$ cat src/rtl/seq_divider.sv
// Sequential restoring divider, one shift-subtract step per clock.
// Define DIVIDER_SIGNED_EN for two's-complement truncating division.
module seq_divider #(
  parameter int WIDTH = 8
) (
  input  logic             clk,
  input  logic             rst,
  input  logic             start,
  input  logic [WIDTH-1:0] dividend,
  input  logic [WIDTH-1:0] divisor,
  output logic             busy,
  output logic             done,
  output logic [WIDTH-1:0] quotient,
  output logic [WIDTH-1:0] remainder,
  output logic             div_by_zero
);

  localparam int CW = $clog2(WIDTH + 1);

  typedef enum logic {
    IDLE = 1'b0,
    RUN  = 1'b1
  } state_t;

  state_t           state_q, state_d;
  logic [WIDTH-1:0] a_q, a_d;
  logic [WIDTH-1:0] q_q, q_d;
  logic [WIDTH-1:0] m_q, m_d;
  logic [CW-1:0]    count_q, count_d;
  logic             dz_pend_q, dz_pend_d;
  logic             busy_q, busy_d;
  logic             done_q, done_d;
  logic [WIDTH-1:0] quot_q, quot_d;
  logic [WIDTH-1:0] rem_q, rem_d;
  logic             dbz_q, dbz_d;

  logic [2*WIDTH-1:0] shifted;
  logic [WIDTH-1:0]   a_sh, q_sh;
  logic [WIDTH:0]     trial;
  logic [WIDTH-1:0]   a_nx, q_nx;
  logic [WIDTH-1:0]   dd_mag, dv_mag;
  logic [WIDTH-1:0]   q_fix, r_fix, dz_rem;

`ifdef DIVIDER_SIGNED_EN
  logic qneg_q, qneg_d;
  logic rneg_q, rneg_d;
`endif

  // One restoring iteration on {A,Q}
  always_comb begin
    shifted = {a_q, q_q} << 1;
    a_sh    = shifted[2*WIDTH-1:WIDTH];
    q_sh    = shifted[WIDTH-1:0];
    trial   = {1'b0, a_sh} - {1'b0, m_q};
    if (!trial[WIDTH]) begin
      a_nx = trial[WIDTH-1:0];
      q_nx = {q_sh[WIDTH-1:1], 1'b1};
    end else begin
      a_nx = a_sh;
      q_nx = {q_sh[WIDTH-1:1], 1'b0};
    end
  end

`ifdef DIVIDER_SIGNED_EN
  // Operand magnitudes in, sign-corrected results out
  always_comb begin
    dd_mag = dividend[WIDTH-1] ? -dividend : dividend;
    dv_mag = divisor[WIDTH-1] ? -divisor : divisor;
    q_fix  = qneg_q ? -q_nx : q_nx;
    r_fix  = rneg_q ? -a_nx : a_nx;
    dz_rem = rneg_q ? -q_q : q_q;
  end
`else
  // Unsigned: operands and results pass straight through
  always_comb begin
    dd_mag = dividend;
    dv_mag = divisor;
    q_fix  = q_nx;
    r_fix  = a_nx;
    dz_rem = q_q;
  end
`endif

  // Next-state and next-output logic
  always_comb begin
    state_d   = state_q;
    a_d       = a_q;
    q_d       = q_q;
    m_d       = m_q;
    count_d   = count_q;
    dz_pend_d = 1'b0;
    busy_d    = busy_q;
    done_d    = 1'b0;
    quot_d    = quot_q;
    rem_d     = rem_q;
    dbz_d     = dbz_q;
`ifdef DIVIDER_SIGNED_EN
    qneg_d    = qneg_q;
    rneg_d    = rneg_q;
`endif
    case (state_q)
      IDLE: begin
        if (dz_pend_q) begin
          done_d = 1'b1;
          dbz_d  = 1'b1;
          quot_d = '1;
          rem_d  = dz_rem;
        end
        if (start) begin
          a_d     = '0;
          q_d     = dd_mag;
          m_d     = dv_mag;
          count_d = CW'(WIDTH);
`ifdef DIVIDER_SIGNED_EN
          qneg_d  = dividend[WIDTH-1] ^ divisor[WIDTH-1];
          rneg_d  = dividend[WIDTH-1];
`endif
          if (divisor == '0) begin
            dz_pend_d = 1'b1;
          end else begin
            state_d = RUN;
            busy_d  = 1'b1;
          end
        end
      end
      RUN: begin
        a_d     = a_nx;
        q_d     = q_nx;
        count_d = count_q - 1'b1;
        if (count_q == CW'(1)) begin
          quot_d  = q_fix;
          rem_d   = r_fix;
          done_d  = 1'b1;
          busy_d  = 1'b0;
          dbz_d   = 1'b0;
          state_d = IDLE;
        end
      end
      default: state_d = IDLE;
    endcase
  end

  // State and output registers with synchronous reset
  always_ff @(posedge clk) begin
    if (rst) begin
      state_q   <= IDLE;
      a_q       <= '0;
      q_q       <= '0;
      m_q       <= '0;
      count_q   <= '0;
      dz_pend_q <= 1'b0;
      busy_q    <= 1'b0;
      done_q    <= 1'b0;
      quot_q    <= '0;
      rem_q     <= '0;
      dbz_q     <= 1'b0;
`ifdef DIVIDER_SIGNED_EN
      qneg_q    <= 1'b0;
      rneg_q    <= 1'b0;
`endif
    end else begin
      state_q   <= state_d;
      a_q       <= a_d;
      q_q       <= q_d;
      m_q       <= m_d;
      count_q   <= count_d;
      dz_pend_q <= dz_pend_d;
      busy_q    <= busy_d;
      done_q    <= done_d;
      quot_q    <= quot_d;
      rem_q     <= rem_d;
      dbz_q     <= dbz_d;
`ifdef DIVIDER_SIGNED_EN
      qneg_q    <= qneg_d;
      rneg_q    <= rneg_d;
`endif
    end
  end

  assign busy        = busy_q;
  assign done        = done_q;
  assign quotient    = quot_q;
  assign remainder   = rem_q;
  assign div_by_zero = dbz_q;

endmodule

$ cat config.mk
export PLATFORM = asap7
export DESIGN_NAME = seq_divider
export DESIGN_NICKNAME = d
export VERILOG_FILES = /design/src/rtl/seq_divider.sv
export SDC_FILE = /design/constraint.sdc
export NUM_CORES = 1
export LEC_CHECK = 0
export BUFFER_PORTS_ARGS = -buffer_cell BUFx3_ASAP7_75t_R
export CORE_UTILIZATION = 64
export CORNER = BC
export CTS_BUF_LIST = BUFx8_ASAP7_75t_R
export DETAILED_ROUTE_END_ITERATION = 7
export PLACE_DENSITY = 0.91
export SYNTH_ARGS = -nofsm -noshare
export SYNTH_HDL_FRONTEND = slang
export SYNTH_SLANG_ARGS = --single-unit
$ cat constraint.sdc
# times in ps, capacitances in fF
create_clock -name clk -period 420 [get_ports clk]
set_clock_uncertainty 15 [all_clocks]
set_input_delay 21 -clock clk [delete_from_list [all_inputs] [get_ports clk]]
set_output_delay 21 -clock clk [all_outputs]
set_load 2 [all_outputs]
# Word level (Yosys, flattened, before mapping)
# Index checks and enable logic that the tools add are counted.
# W data, S select, Z words.
[totals]
ff_bits = 48
[op_classes]
n_addsub = 2
n_eq_ne = 5
muxes = 28
bitwise = 2
reduce_logical = 5
[ops]
columns = ["operator", "count"]
rows = [
  ["$mux W8", 6],
  ["$pmux W8 S2", 3],
  ["$pmux W7 S2", 1],
  ["$mux W1", 11],
  ["$sub A8 B8 Y9", 1],
  ["$logic_not A8 Y1", 1],
  ["$pmux W1 S2", 4],
  ["$pmux W4 S2", 1],
  ["$mux W7", 1],
  ["$ne A2 B2 Y1 const B", 3],
  ["$eq A4 B1 Y1 const B", 1],
  ["$mux W4", 1],
  ["$reduce_and A2 Y1", 2],
  ["$sub A4 B1 Y4 const B", 1],
  ["$reduce_and A3 Y1", 1],
  ["$reduce_or A3 Y1", 1],
  ["$ne A2 B1 Y1 const B", 1],
  ["$not A1 Y1", 2],
]

# Longest topological paths before layout
# Gate-level depths: netlist (run 1).
[logic_depth]
ltp_word = 4
depth_mapped = 9
ltp_nobuf = 9

# Worst setup path after synthesis (run 1)
# Ideal clock, no wire load.
[synth_timing]
path_type = "register -> register"
start = "register m_q[0]"
end = "register rem_q[5] (netlist: remainder[5])"
setup_ps = 15.2
arrival_ps = 236.5
required_time_ps = 389.8
setup_slack_ps = 153.3
stages_incl_launch_ff = 10
period_less_slack_ps = 266.7
path_cell_list = "DFFHQNx1 -> INVx1 -> AND2x2 -> FAx1 -> OR2x2 -> AO221x1 -> AO222x2 -> AOI21x1 -> AO32x1 -> OA211x2"
[synth_via]
elab_chain_len = 4
[synth_lines]
columns = ["element", "line_no", "source"]
rows = [
  ["start, declared", "28", "logic [WIDTH-1:0] m_q, m_d;"],
  ["start signal, assigned", "165", "m_q <= m_d;"],
  ["$sub A8 B8 Y9", "54", "trial = {1'b0, a_sh} - {1'b0, m_q};"],
  ["$mux W8", "55", "if (!trial[WIDTH]) begin"],
  ["$mux W8", "130", "if (count_q == CW'(1)) begin"],
  ["$pmux W8 S2", "101", "case (state_q)"],
  ["end signal, assigned", "171", "rem_q <= rem_d;"],
  ["end, declared", "34", "logic [WIDTH-1:0] rem_q, rem_d;"],
]
# No other way between the ends. The select of a mux whose other input is x is not followed.
# A chain may end at the register's enable or synchronous reset.

# Worst setup path after layout (run 1)
# Ends and elaborated chain as after synthesis.

==> results of run 1 <==
==> routing by layer <==
layer | GRT usage | vias to the layer above | wire [um]
M7 | 0 | - | 0
M6 | 0 | 0 | 0
M5 | 0.03493 | 2 | 32
M4 | 0.02346 | 33 | 70
M3 | 0.2067 | 180 | 386
M2 | 0.2144 | 1568 | 267
M1 | - | 1144 | -
==> sequential cells by signal (all words and copies together) (netlist names) <==
| register | cells |
|---|---|
| count_q | 4 |
| m_q | 8 |
| quotient | 8 |
| dz_pend_q | 1 |
| busy | 1 |
| remainder | 8 |
| div_by_zero | 1 |
| done | 1 |
| state_q | 1 |
| dz_rem | 8 |
| a_q | 7 |
==> where the power goes <==
part           switching, W  internal [W]  total, W
registers         0.0000198      0.000194  0.000214
clock network     0.0000646     0.0000590  0.000124
logic             0.0000708     0.0000858  0.000157
==> worst register-to-register path: cells and delay by family (launching register included) <==
kind | cells | stage delay (ps)
simple gates | 2 | 41
buf+inv | 1 | 15
compound gates | 5 | 136
flops | 1 | 46
fa+ha+maj | 1 | 19
==> synthesized netlist by cell type, drive strengths merged (4+ instances only) <==
| cell type | count | area share |
|---|---|---|
| AO21 | 16 | 0.036 |
| AND2 | 15 | 0.034 |
| BUF | 15 | 0.028 |
| AO22 | 4 | 0.014 |
| AOI21 | 6 | 0.018 |
| AND3 | 4 | 0.0094 |
| INV | 44 | 0.050 |
| OR3 | 23 | 0.052 |
| DFFHQN | 48 | 0.36 |
| OR2 | 4 | 0.0090 |
| OA211 | 35 | 0.11 |
| XNOR2 | 10 | 0.042 |
| NAND2 | 24 | 0.054 |
| OR4 | 5 | 0.013 |
| AOI211 | 9 | 0.041 |
==> what timing repair did <==
action / 4_1_cts / 5_1_grt
setup endpoints to repair: 0 / 0
hold endpoints to repair: 24 / 2
hold buffers: 20 / 2
==> area by class of cell <==
cell class              instances  area [sq um]
clock buffers                   5        0.8748
clock inverters                 3        0.4666
fillers                       268         12.79
inverters                      44         1.925
multi-input cells             189         21.77
flip-flops and latches         48         14.00
well taps                      56         1.633
repair buffers                 60         4.928
==> cell families (layout without fill, tap and decap cells) <==
kind of cell	Yosys count	after routing	share of synthesized area
simple gates	82	82	0.1921
compound gates	90	90	0.2992
flops	48	48	0.3609
buf+inv	59	112	0.07782
xor+xnor	13	13	0.05451
fa+ha+maj	4	4	0.01541
==> per-stage QoR <==
step           utilization  power (W)  hold slack [ps]  area (sq um)
2_1_floorplan            -  0.0003485            10.80         38.78
3_3_place_gp        0.7305  0.0003686            25.34         42.65
3_5_place_dp        0.7305  0.0003700            26.02         42.65
4_1_cts             0.7785  0.0004924          0.05885         45.45
5_1_grt             0.7810  0.0005063           0.3663         45.59
6_report            0.7810  0.0004945           0.1749         45.59
==> worst paths after layout <==
kind	start	slack, ps	to	cells past startpoint
setup / recovery	m_q[0]	140	remainder[5]	9
hold / removal	divisor[0]	0.2	m_q[0]	3
setup reg to reg	m_q[0]	140	remainder[5]	9
hold reg to reg	remainder[4]	27	remainder[4]	1
==> load_flow_metrics.sql, run 1 <==
INSERT INTO impl_metrics (metric_group, metric, value, unit) VALUES
('placement', 'pre_cts_ws', '138.7', 'ps'),
('timing', 'unrepaired_setup_endpoints_after_global_routing', 'false', ''),
('setup_path', 'cp_cell_sequence', 'INVx1 > AND2x2 > FAx1 > AND2x2 > AO221x1 > AO222x2 > AOI21x1 > AO32x1 > OA211x2', ''),
('setup_path', 'critPathLaunchType', 'flop', ''),
('route', 'via_per_inst', '7.227', ''),
('finish', 'synthToLayoutAreaGrowth', '17.56', '%'),
('timing', 'fin_setup_tns', '0', 'ps'),
('clock_network', 'clock_tree.buffer_depth', '2', ''),
('status', 'status', 'finished, final reports clean', ''),
('route', 'detailed_router_iteration_count_before_antenna_repair', '3', ''),
('setup_path', 'critical_path_arrival', '295', 'ps'),
('grt', 'grt_max_degree', '27', ''),
('clock_network', 'clock_pin_slew_on_the_worst_setup_and_hold_paths', '15', 'ps'),
('clock_network', 'insertion_delay', '38', 'ps'),
('logic_synthesis', 'syn_area_per_cell', '0.1310', 'sq um'),
('die', 'floorplan.die.height', '9.784', 'um'),
('power', 'static_power_due_to_leakage', '29.54', 'nW'),
('timing', 'fin_crit_sh', '0.6660', ''),
('timing', 'hold_viol', '0', ''),
('clock_network', 'post-cts-setup-buffers', '0', ''),
('setup_path', 'critical-path-max-stage-delay', '46', 'ps'),
('die', 'die-width', '9.784', 'um'),
('placement', 'io_buffers', '37', ''),
('setup_path', 'worstSetupEndpointType', 'flop', ''),
('clock_network', 'clock-sinks', '48', ''),
('grt', 'via_count_of_the_first_global_routing_pass', '2733', ''),
('setup_path', 'crit_type', 'flop to flop', ''),
('logic_synthesis', 'synthesis.nets', '316', ''),
('setup_path', 'crit_buf_inv', '1', ''),
('placement', 'dp_cells', '375', ''),
('route', 'drtAntennaViolNets', '0', ''),
('route', 'routedWlPerCell', '1.869', 'um'),
('placement', 'post-dp-hpwl', '533.4', 'um'),
('finish', 'layout-drive-gt1-share', '0.4269', ''),
('power', 'worst_ir_drop_vdd', '0.002658', 'V'),
('route', 'initialDrtViolationCount', '55', ''),
('timing', 'final_period_minus_worst_setup_slack', '279.7', 'ps'),
('logic_synthesis', 'syn_inst', '296', ''),
('finish', 'insertedDiodeCount', '0', ''),
('die', 'floorplan.initialDensity', '0.6643', ''),
('route', 'routed-via-count', '2927', ''),
('logic_synthesis', 'yosysUniqueCellTypes', '35', ''),
('route', 'route.detailed.drc', '0', ''),
('setup_path', 'crit_slowest_cell', 'DFFHQNx1', ''),
('timing', 'max_transition_viols_final', '0', ''),
('die', 'floorplan.die_area', '95.73', 'sq um'),
('grt', 'grt_util_all_layers', '0.09899', ''),
('setup_path', 'crit_fanout', '6', ''),
('die', 'boundaryPins', '38', ''),
('finish', 'nets', '368', ''),
('timing', 'tightest_slew', '131.9', 'ps'),
('placement', 'finalWeightedCongestion', '0.5624', ''),
('grt', 'grt-ovfl-total', '0', ''),
('timing', 'worst_slew_slack_as_a_fraction_of_its_limit', '0.5877', ''),
('timing', 'timing.fmax', '3575', 'MHz'),
('logic_synthesis', 'synth_seq_cells', '48', ''),
('route', 'wirelength', '757', 'um'),
('finish', 'layout_commonest_cell', 'DFFHQNx1', ''),
('timing', 'setup_slack', '140.3', 'ps'),
('clock_network', 'ctsHtreeMaxLevel', '2', ''),
('clock_network', 'ctsRootBufferMaster', 'BUFx8', ''),
('logic_synthesis', 'ys_async_sr_fraction', '0', ''),
('die', 'core-area', '58.38', 'sq um'),
('clock_network', 'cts_buffers', '5', ''),
('clock_network', 'postCtsResizedCells', '0', ''),
('finish', 'final-instance-count-excl-fill', '405', ''),
('grt', 'grt_pass1_wl', '1236', 'um'),
('logic_synthesis', 'synth_seq_area_share', '0.3609', ''),
('min_path', 'hold_class', 'input port to flop', ''),
('power', 'power.density', '10850', 'nW/um^2'),
('setup_path', 'timing.critical_path.required', '435', 'ps'),
('flow_run', 'max-cap-violations', '0', ''),
('die', 'std_cell_rows', '28', ''),
('clock_network', 'cts_tree', 'built', ''),
('logic_synthesis', 'ys_warnings', '1', ''),
('logic_synthesis', 'synth_area', '38.78', 'sq um'),
('finish', 'final_cell_mix', 'DFFHQNx1, INVx1, BUFx3', ''),
('setup_path', 'timing.critical_path.max_delay_family', 'compound AO/OA/AOI/OAI gates', ''),
('setup_path', 'critPathMostFrequentCell', 'AND2x2', ''),
('logic_synthesis', 'synth-main-ff-cell', 'DFFHQNx1', ''),
('timing', 'final-setup-viol-count', '0', '');
No activity file was read; power rests on OpenSTA's default activity.
==> run 2: changes to the inputs <==
Settings changed: CORE_UTILIZATION 64 to 60, PLACE_DENSITY 0.91 to 0.87.
Clock period 420 ps to 290 ps, I/O delays scaled along.
==> run 2 against run 1 <==
Effect of this change:
- via count up 2.3%
- worst hold slack better by 2.1 ps
- sequential power up 44%
- sequential cell count unchanged
- maximum frequency up 5.3%
- critical path depth down 1
- core utilization down 4.0 points
- critical path type unchanged
- wire length up 2.6%
==> load_flow_metrics.sql, run 2 (synthesized netlist as in run 1, its figures left out) <==
INSERT INTO impl_metrics (metric_group, metric, value, unit) VALUES
('status', 'status', 'finished, final reports clean', ''),
('setup_path', 'timing.critical_path.required', '305', 'ps'),
('power', 'switching_power', '0.0002224', 'W'),
('power', 'clock_group_share_of_total_power', '0.256', ''),
('setup_path', 'worst-path-stages', '8', ''),
('finish', 'final_cell_mix', 'DFFHQNx1, INVx1, BUFx3', ''),
('setup_path', 'critical-path-max-stage-delay', '50', 'ps'),
('timing', 'final-setup-viol-count', '0', ''),
('timing', 'fin_setup_tns', '0', 'ps'),
('power', 'cellInternalPower', '0.0005075', 'W'),
('power', 'power.sequential.fraction', '0.422', ''),
('placement', 'finalWeightedCongestion', '0.5864', ''),
('die', 'std_cell_rows', '29', ''),
('route', 'm3WireLength', '394', 'um'),
('timing', 'tightest_slew', '121.1', 'ps'),
('flow_run', 'max-cap-violations', '0', ''),
('setup_path', 'rr_endpoint', 'remainder[5]', ''),
('route', 'initialDrtViolationCount', '98', ''),
('die', 'floorplan.initialDensity', '0.6198', ''),
('clock_network', 'post-cts-setup-buffers', '0', ''),
('setup_path', 'critical_path_arrival', '281', 'ps'),
('setup_path', 'critPathLaunchType', 'flop', ''),
('power', 'switching_share_of_power', '0.3047', ''),
('finish', 'fillers', '314', ''),
('timing', 'fin_crit_sh', '0.9164', ''),
('route', 'detailed_router_iteration_count_before_antenna_repair', '3', ''),
('setup_path', 'crit_buf_inv', '0', ''),
('finish', 'nets', '379', ''),
('grt', 'grt_util_all_layers', '0.09719', ''),
('die', 'die-width', '10.04', 'um'),
('grt', 'grt_pass1_wl', '1263', 'um'),
('placement', 'pre_cts_ws', '22.32', 'ps'),
('setup_path', 'worstReg2RegStart', 'dz_rem[7]', ''),
('die', 'floorplan.die.height', '10.04', 'um'),
('finish', 'layout-drive-gt1-share', '0.4444', ''),
('power', 'static_power_due_to_leakage', '30.30', 'nW'),
('finish', 'layout_commonest_cell', 'DFFHQNx1', ''),
('route', 'routed-via-count', '2995', ''),
('clock_network', 'clock_tree.buffer_depth', '2', ''),
('grt', 'grt-ovfl-total', '0', ''),
('setup_path', 'crit_fanout', '6', ''),
('placement', 'post-dp-hpwl', '558.9', 'um'),
('timing', 'setup_slack', '24.24', 'ps'),
('setup_path', 'crit_type', 'flop to flop', ''),
('clock_network', 'cts_tree', 'built', ''),
('setup_path', 'crit_slowest_cell', 'DFFHQNx1', ''),
('clock_network', 'clock-sinks', '48', ''),
('die', 'boundaryPins', '38', ''),
('clock_network', 'postCtsResizedCells', '0', ''),
('clock_network', 'ctsHtreeMaxLevel', '2', ''),
('setup_path', 'reg2regPathDepth', '8', ''),
('timing', 'unrepaired_setup_endpoints_after_global_routing', 'false', ''),
('timing', 'max_transition_viols_final', '0', ''),
('grt', 'via_count_of_the_first_global_routing_pass', '2767', ''),
('route', 'wl_m2', '289', 'um'),
('setup_path', 'cp_cell_sequence', 'AND2x2 > FAx1 > OR2x2 > AO221x1 > AO222x2 > AOI21x1 > AO32x1 > OA211x2', ''),
('clock_network', 'post_cts_hold_buffer_count', '29', ''),
('grt', 'grt_max_degree', '26', ''),
('setup_path', 'timing.critical_path.max_delay_family', 'compound AO/OA/AOI/OAI gates', ''),
('route', 'detailroute.wirelength.m4', '70', 'um'),
('setup_path', 'regToRegSetupSlack', '24', 'ps'),
('die', 'floorplan.die_area', '100.8', 'sq um'),
('timing', 'hold_viol', '0', ''),
('timing', 'worst_slew_slack_as_a_fraction_of_its_limit', '0.6214', ''),
('route', 'route.detailed.drc', '0', ''),
('clock_network', 'cts_buffers', '5', ''),
('setup_path', 'worstSetupEndpointType', 'flop', ''),
('min_path', 'hold_class', 'input port to flop', ''),
('route', 'routedWlPerCell', '1.859', 'um'),
('timing', 'final_period_minus_worst_setup_slack', '265.8', 'ps'),
('power', 'power.density', '15730', 'nW/um^2'),
('die', 'core-area', '62.58', 'sq um'),
('min_path', 'start_point_of_the_worst_min_delay_path', 'divisor[7]', ''),
('timing', 'timing.fmax', '3763', 'MHz'),
('route', 'via_per_inst', '7.165', ''),
('clock_network', 'clock_pin_slew_on_the_worst_setup_and_hold_paths', '13', 'ps'),
('finish', 'insertedDiodeCount', '0', ''),
('finish', 'post-route-util', '0.7414', ''),
('route', 'wirelength', '777', 'um'),
('route', 'drtAntennaViolNets', '0', ''),
('min_path', 'hold_path_stages', '5', ''),
('power', 'worst_ir_drop_vdd', '0.004561', 'V'),
('clock_network', 'ctsRootBufferMaster', 'BUFx8', ''),
('placement', 'io_buffers', '37', ''),
('min_path', 'worstHoldEndpoint', 'dz_pend_q', ''),
('finish', 'synthToLayoutAreaGrowth', '19.62', '%'),
('power', 'combinationalPowerShare', '0.322', ''),
('clock_network', 'insertion_delay', '37', 'ps');
==> run 2: cell count changes in the layout (fill, tap and decap cells not counted), sizes merged <==
cell     previous run  this run
BUF                65        77
CKINVDC             1         0
==> run 2: cell type report <==
| cell class | instances | area [sq um] | share of cell area |
|---|---|---|---|
| clock inverters | 2 | 0.1750 | 0.003771 |
| multi-input cells | 189 | 21.77 | 0.4692 |
| clock buffers | 6 | 1.050 | 0.02263 |
| repair buffers | 71 | 5.788 | 0.1248 |
| inverters | 44 | 1.925 | 0.04148 |
| flip-flops and latches | 48 | 14.00 | 0.3017 |
| well taps | 58 | 1.691 | 0.03646 |
==> run 2: stage by stage <==
step	hold WS [ps]	std cells	power, W	cell area (sq um)
floorplan	4.304	296	0.0005047	38.78
global placement	21.74	381	0.0005358	43.05
detailed placement	21.96	381	0.0005383	43.05
CTS	0.6779	418	0.0007279	46.39
global route	3.166	418	0.0007452	46.39
finish	2.255	418	0.0007299	46.39
==> run 2: worst max-delay path by stage <==
stage          startpoint            to  slack, ps
3_3_place_gp    dz_rem[7]  remainder[5]         25
3_5_place_dp    dz_rem[7]  remainder[5]         22
6_report        dz_rem[7]  remainder[5]         24
4_1_cts         dz_rem[7]  remainder[5]         26
2_1_floorplan      m_q[0]  remainder[5]         23
5_1_grt         dz_rem[7]  remainder[5]         18
==> run 2: power by group through the flow <==
stage	sequential, W	clock (W)	combinational (W)
final	0.000308	0.000187	0.000235
after global routing	0.000309	0.000194	0.000242
after CTS	0.000308	0.000187	0.000233
after detailed placement	0.000315	0	0.000223
after global placement	0.000315	0	0.000221
after floorplan	0.000310	0	0.000195
==> run 2: metal layers <==
layer | vias up | share of wire | GRT usage
M7 | - | 0 | 0
M6 | 0 | 0 | 0
M5 | 0 | 0.030 | 0.02298
M4 | 29 | 0.090 | 0.02653
M3 | 178 | 0.51 | 0.2033
M2 | 1623 | 0.37 | 0.2166
M1 | 1165 | - | -
==> run 2: worst reg2reg max path: stages (launching register included) <==
cell      delay [ps]
DFFHQNx1          50
AND2x2            20
FAx1              19
OR2x2             24
AO221x1           22
AO222x2           38
AOI21x1           23
AO32x1            28
OA211x2           21
==> run 3: changes to the inputs <==
Settings changed: CORE_UTILIZATION 60 to 40, CTS_BUF_LIST BUFx8_ASAP7_75t_R to BUFx4_ASAP7_75t_R, PLACE_DENSITY 0.87 to 0.63, RECOVER_POWER set to 25.
==> run 3 against run 2 <==
Effect of this change:
- maximum frequency down 1.0%
- die area increased by 39%
- setup slack worse by 2.8 ps
- sequential share of layout area fell by 1.5 points
- critical path type unchanged
- largest cell class unchanged
- global-route usage shrank 2.4 points
- first-iteration DRC count decreased by 9.2%
- critical path depth increased by 1
- power shrank 4.7%
- clock power shrank 25%
- wire length increased by 6.4%
- cell count is 11% higher
- largest power group unchanged
==> load_flow_metrics.sql, run 3 (synthesized netlist as in run 1, its figures left out) <==
INSERT INTO impl_metrics (metric_group, metric, value, unit) VALUES
('min_path', 'hold_class', 'input port to flop', ''),
('route', 'via_per_inst', '6.527', ''),
('timing', 'final-setup-viol-count', '0', ''),
('route', 'detailed_router_iteration_count_before_antenna_repair', '4', ''),
('placement', 'finalWeightedCongestion', '0.5860', ''),
('placement', 'post-dp-hpwl', '584.6', 'um'),
('placement', 'io_buffers', '37', ''),
('timing', 'max_transition_viols_final', '0', ''),
('clock_network', 'cts_buffers', '5', ''),
('timing', 'worst_hold_slack', '4.274', 'ps'),
('power', 'worst_ir_drop_vdd', '0.003956', 'V'),
('die', 'floorplan.die_area', '140.3', 'sq um'),
('finish', 'final_design_area_no_fill', '48.76', 'sq um'),
('grt', 'grt-ovfl-total', '0', ''),
('grt', 'grt_pass1_wl', '1322', 'um'),
('setup_path', 'timing.critical_path.required', '311', 'ps'),
('setup_path', 'critPathMostFrequentCell', 'AND2x2', ''),
('finish', 'post-route-util', '0.5132', ''),
('setup_path', 'crit_fanout', '6', ''),
('clock_network', 'postCtsResizedCells', '0', ''),
('die', 'core-area', '95.00', 'sq um'),
('finish', 'synthToLayoutAreaGrowth', '25.71', '%'),
('clock_network', 'clock_tree.buffer_depth', '2', ''),
('clock_network', 'ctsHtreeMaxLevel', '2', ''),
('timing', 'hold_viol', '0', ''),
('status', 'status', 'finished, final reports clean', ''),
('route', 'routed-via-count', '3035', ''),
('finish', 'layout_commonest_cell', 'BUFx2', ''),
('clock_network', 'clock_pin_slew_on_the_worst_setup_and_hold_paths', '22', 'ps'),
('flow_run', 'max-cap-violations', '0', ''),
('setup_path', 'crit_buf_inv', '1', ''),
('setup_path', 'critPathLaunchType', 'flop', ''),
('finish', 'final-instance-count-excl-fill', '465', ''),
('setup_path', 'timing.critical_path.max_delay_family', 'compound AO/OA/AOI/OAI gates', ''),
('die', 'std_cell_rows', '36', ''),
('route', 'wirelength', '827', 'um'),
('timing', 'timing.fmax', '3724', 'MHz'),
('route', 'route.detailed.drc', '0', ''),
('placement', 'dp_cells', '397', ''),
('die', 'floorplan.die.height', '11.85', 'um'),
('setup_path', 'crit_slowest_cell', 'DFFHQNx1', ''),
('setup_path', 'critical_path_arrival', '290', 'ps'),
('setup_path', 'worstSetupEndpointType', 'flop', ''),
('setup_path', 'cp_cell_sequence', 'INVx1 > AND2x2 > FAx1 > AND2x2 > AO221x1 > AO222x2 > AOI21x1 > AO32x1 > OA211x2', ''),
('timing', 'unrepaired_setup_endpoints_after_global_routing', 'false', ''),
('timing', 'worst_slew_slack_as_a_fraction_of_its_limit', '0.6210', ''),
('setup_path', 'critical-path-max-stage-delay', '41', 'ps'),
('die', 'die-width', '11.85', 'um'),
('route', 'routedWlPerCell', '1.778', 'um'),
('setup_path', 'crit_type', 'flop to flop', ''),
('grt', 'via_count_of_the_first_global_routing_pass', '2843', ''),
('route', 'drtAntennaViolNets', '0', ''),
('power', 'static_power_due_to_leakage', '31.07', 'nW'),
('finish', 'final_cell_mix', 'BUFx2, DFFHQNx1, INVx1', ''),
('clock_network', 'insertion_delay', '45', 'ps'),
('die', 'floorplan.initialDensity', '0.4082', ''),
('clock_network', 'ctsRootBufferMaster', 'BUFx4', ''),
('timing', 'tightest_slew', '121.3', 'ps'),
('die', 'boundaryPins', '38', ''),
('clock_network', 'cts_tree', 'built', ''),
('clock_network', 'post-cts-setup-buffers', '0', ''),
('grt', 'grt_util_all_layers', '0.07295', ''),
('timing', 'fin_crit_sh', '0.9259', ''),
('power', 'power.density', '14270', 'nW/um^2'),
('grt', 'grt_max_degree', '26', ''),
('clock_network', 'clock-sinks', '48', ''),
('clock_network', 'post_cts_hold_buffer_count', '60', ''),
('placement', 'placed_cell_area', '43.64', 'sq um'),
('finish', 'layout-drive-gt1-share', '0.4911', ''),
('finish', 'insertedDiodeCount', '0', ''),
('route', 'initialDrtViolationCount', '89', ''),
('timing', 'fin_setup_tns', '0', 'ps'),
('timing', 'final_period_minus_worst_setup_slack', '268.5', 'ps'),
('finish', 'nets', '412', '');
==> run 3: worst register-to-register path, stage by stage, from the launching register on <==
cell and delay [ps]:
DFFHQNx1 41, INVx1 13, AND2x2 18, FAx1 19, AND2x2 22, AO221x1 24, AO222x2 38, AOI21x1 24
AO32x1 29, OA211x2 21
==> run 3: path summary, 6_finish.rpt <==
| path | slack, ps | to | startpoint | depth (start not counted) |
|---|---|---|---|---|
| worst max-delay path | 21 | remainder[5] | m_q[0] | 9 |
| worst min-delay path | 4 | dz_pend_q | divisor[7] | 6 |
| worst max register to register | 21 | remainder[5] | m_q[0] | 9 |
| worst min register to register | 26 | remainder[4] | remainder[4] | 1 |
==> run 3: power by group <==
group	switching (W)	internal, W	total (W)
logic	0.000113	0.000138	0.000251
registers	0.0000244	0.000280	0.000304
clock network	0.0000916	0.0000490	0.000141
==> run 3: layout make-up <==
class                   count  area [sq um]
fillers                   502         46.25
multi-input cells         189         21.77
flip-flops and latches     48         14.00
repair buffers            104         7.990
well taps                  72         2.100
inverters                  44         1.925
clock buffers               5        0.5103
clock inverters             3        0.4666
==> run 3: metrics by stage <==
stage | setup WS [ps] | total power, W
6_report | 21.49 | 0.0006957
4_1_cts | 22.89 | 0.0006962
2_1_floorplan | 23.32 | 0.0005047
3_3_place_gp | 25.27 | 0.0005400
3_5_place_dp | 21.77 | 0.0005413
5_1_grt | 13.89 | 0.0007141
==> run 3: routing by layer <==
layer / wire length (um) / up-vias / global-route usage
M7: 0 / - / 0
M6: 0 / 0 / 0
M5: 25 / 0 / 0.02048
M4: 62 / 25 / 0.01570
M3: 401 / 148 / 0.1443
M2: 337 / 1631 / 0.1748
M1: - / 1231 / -
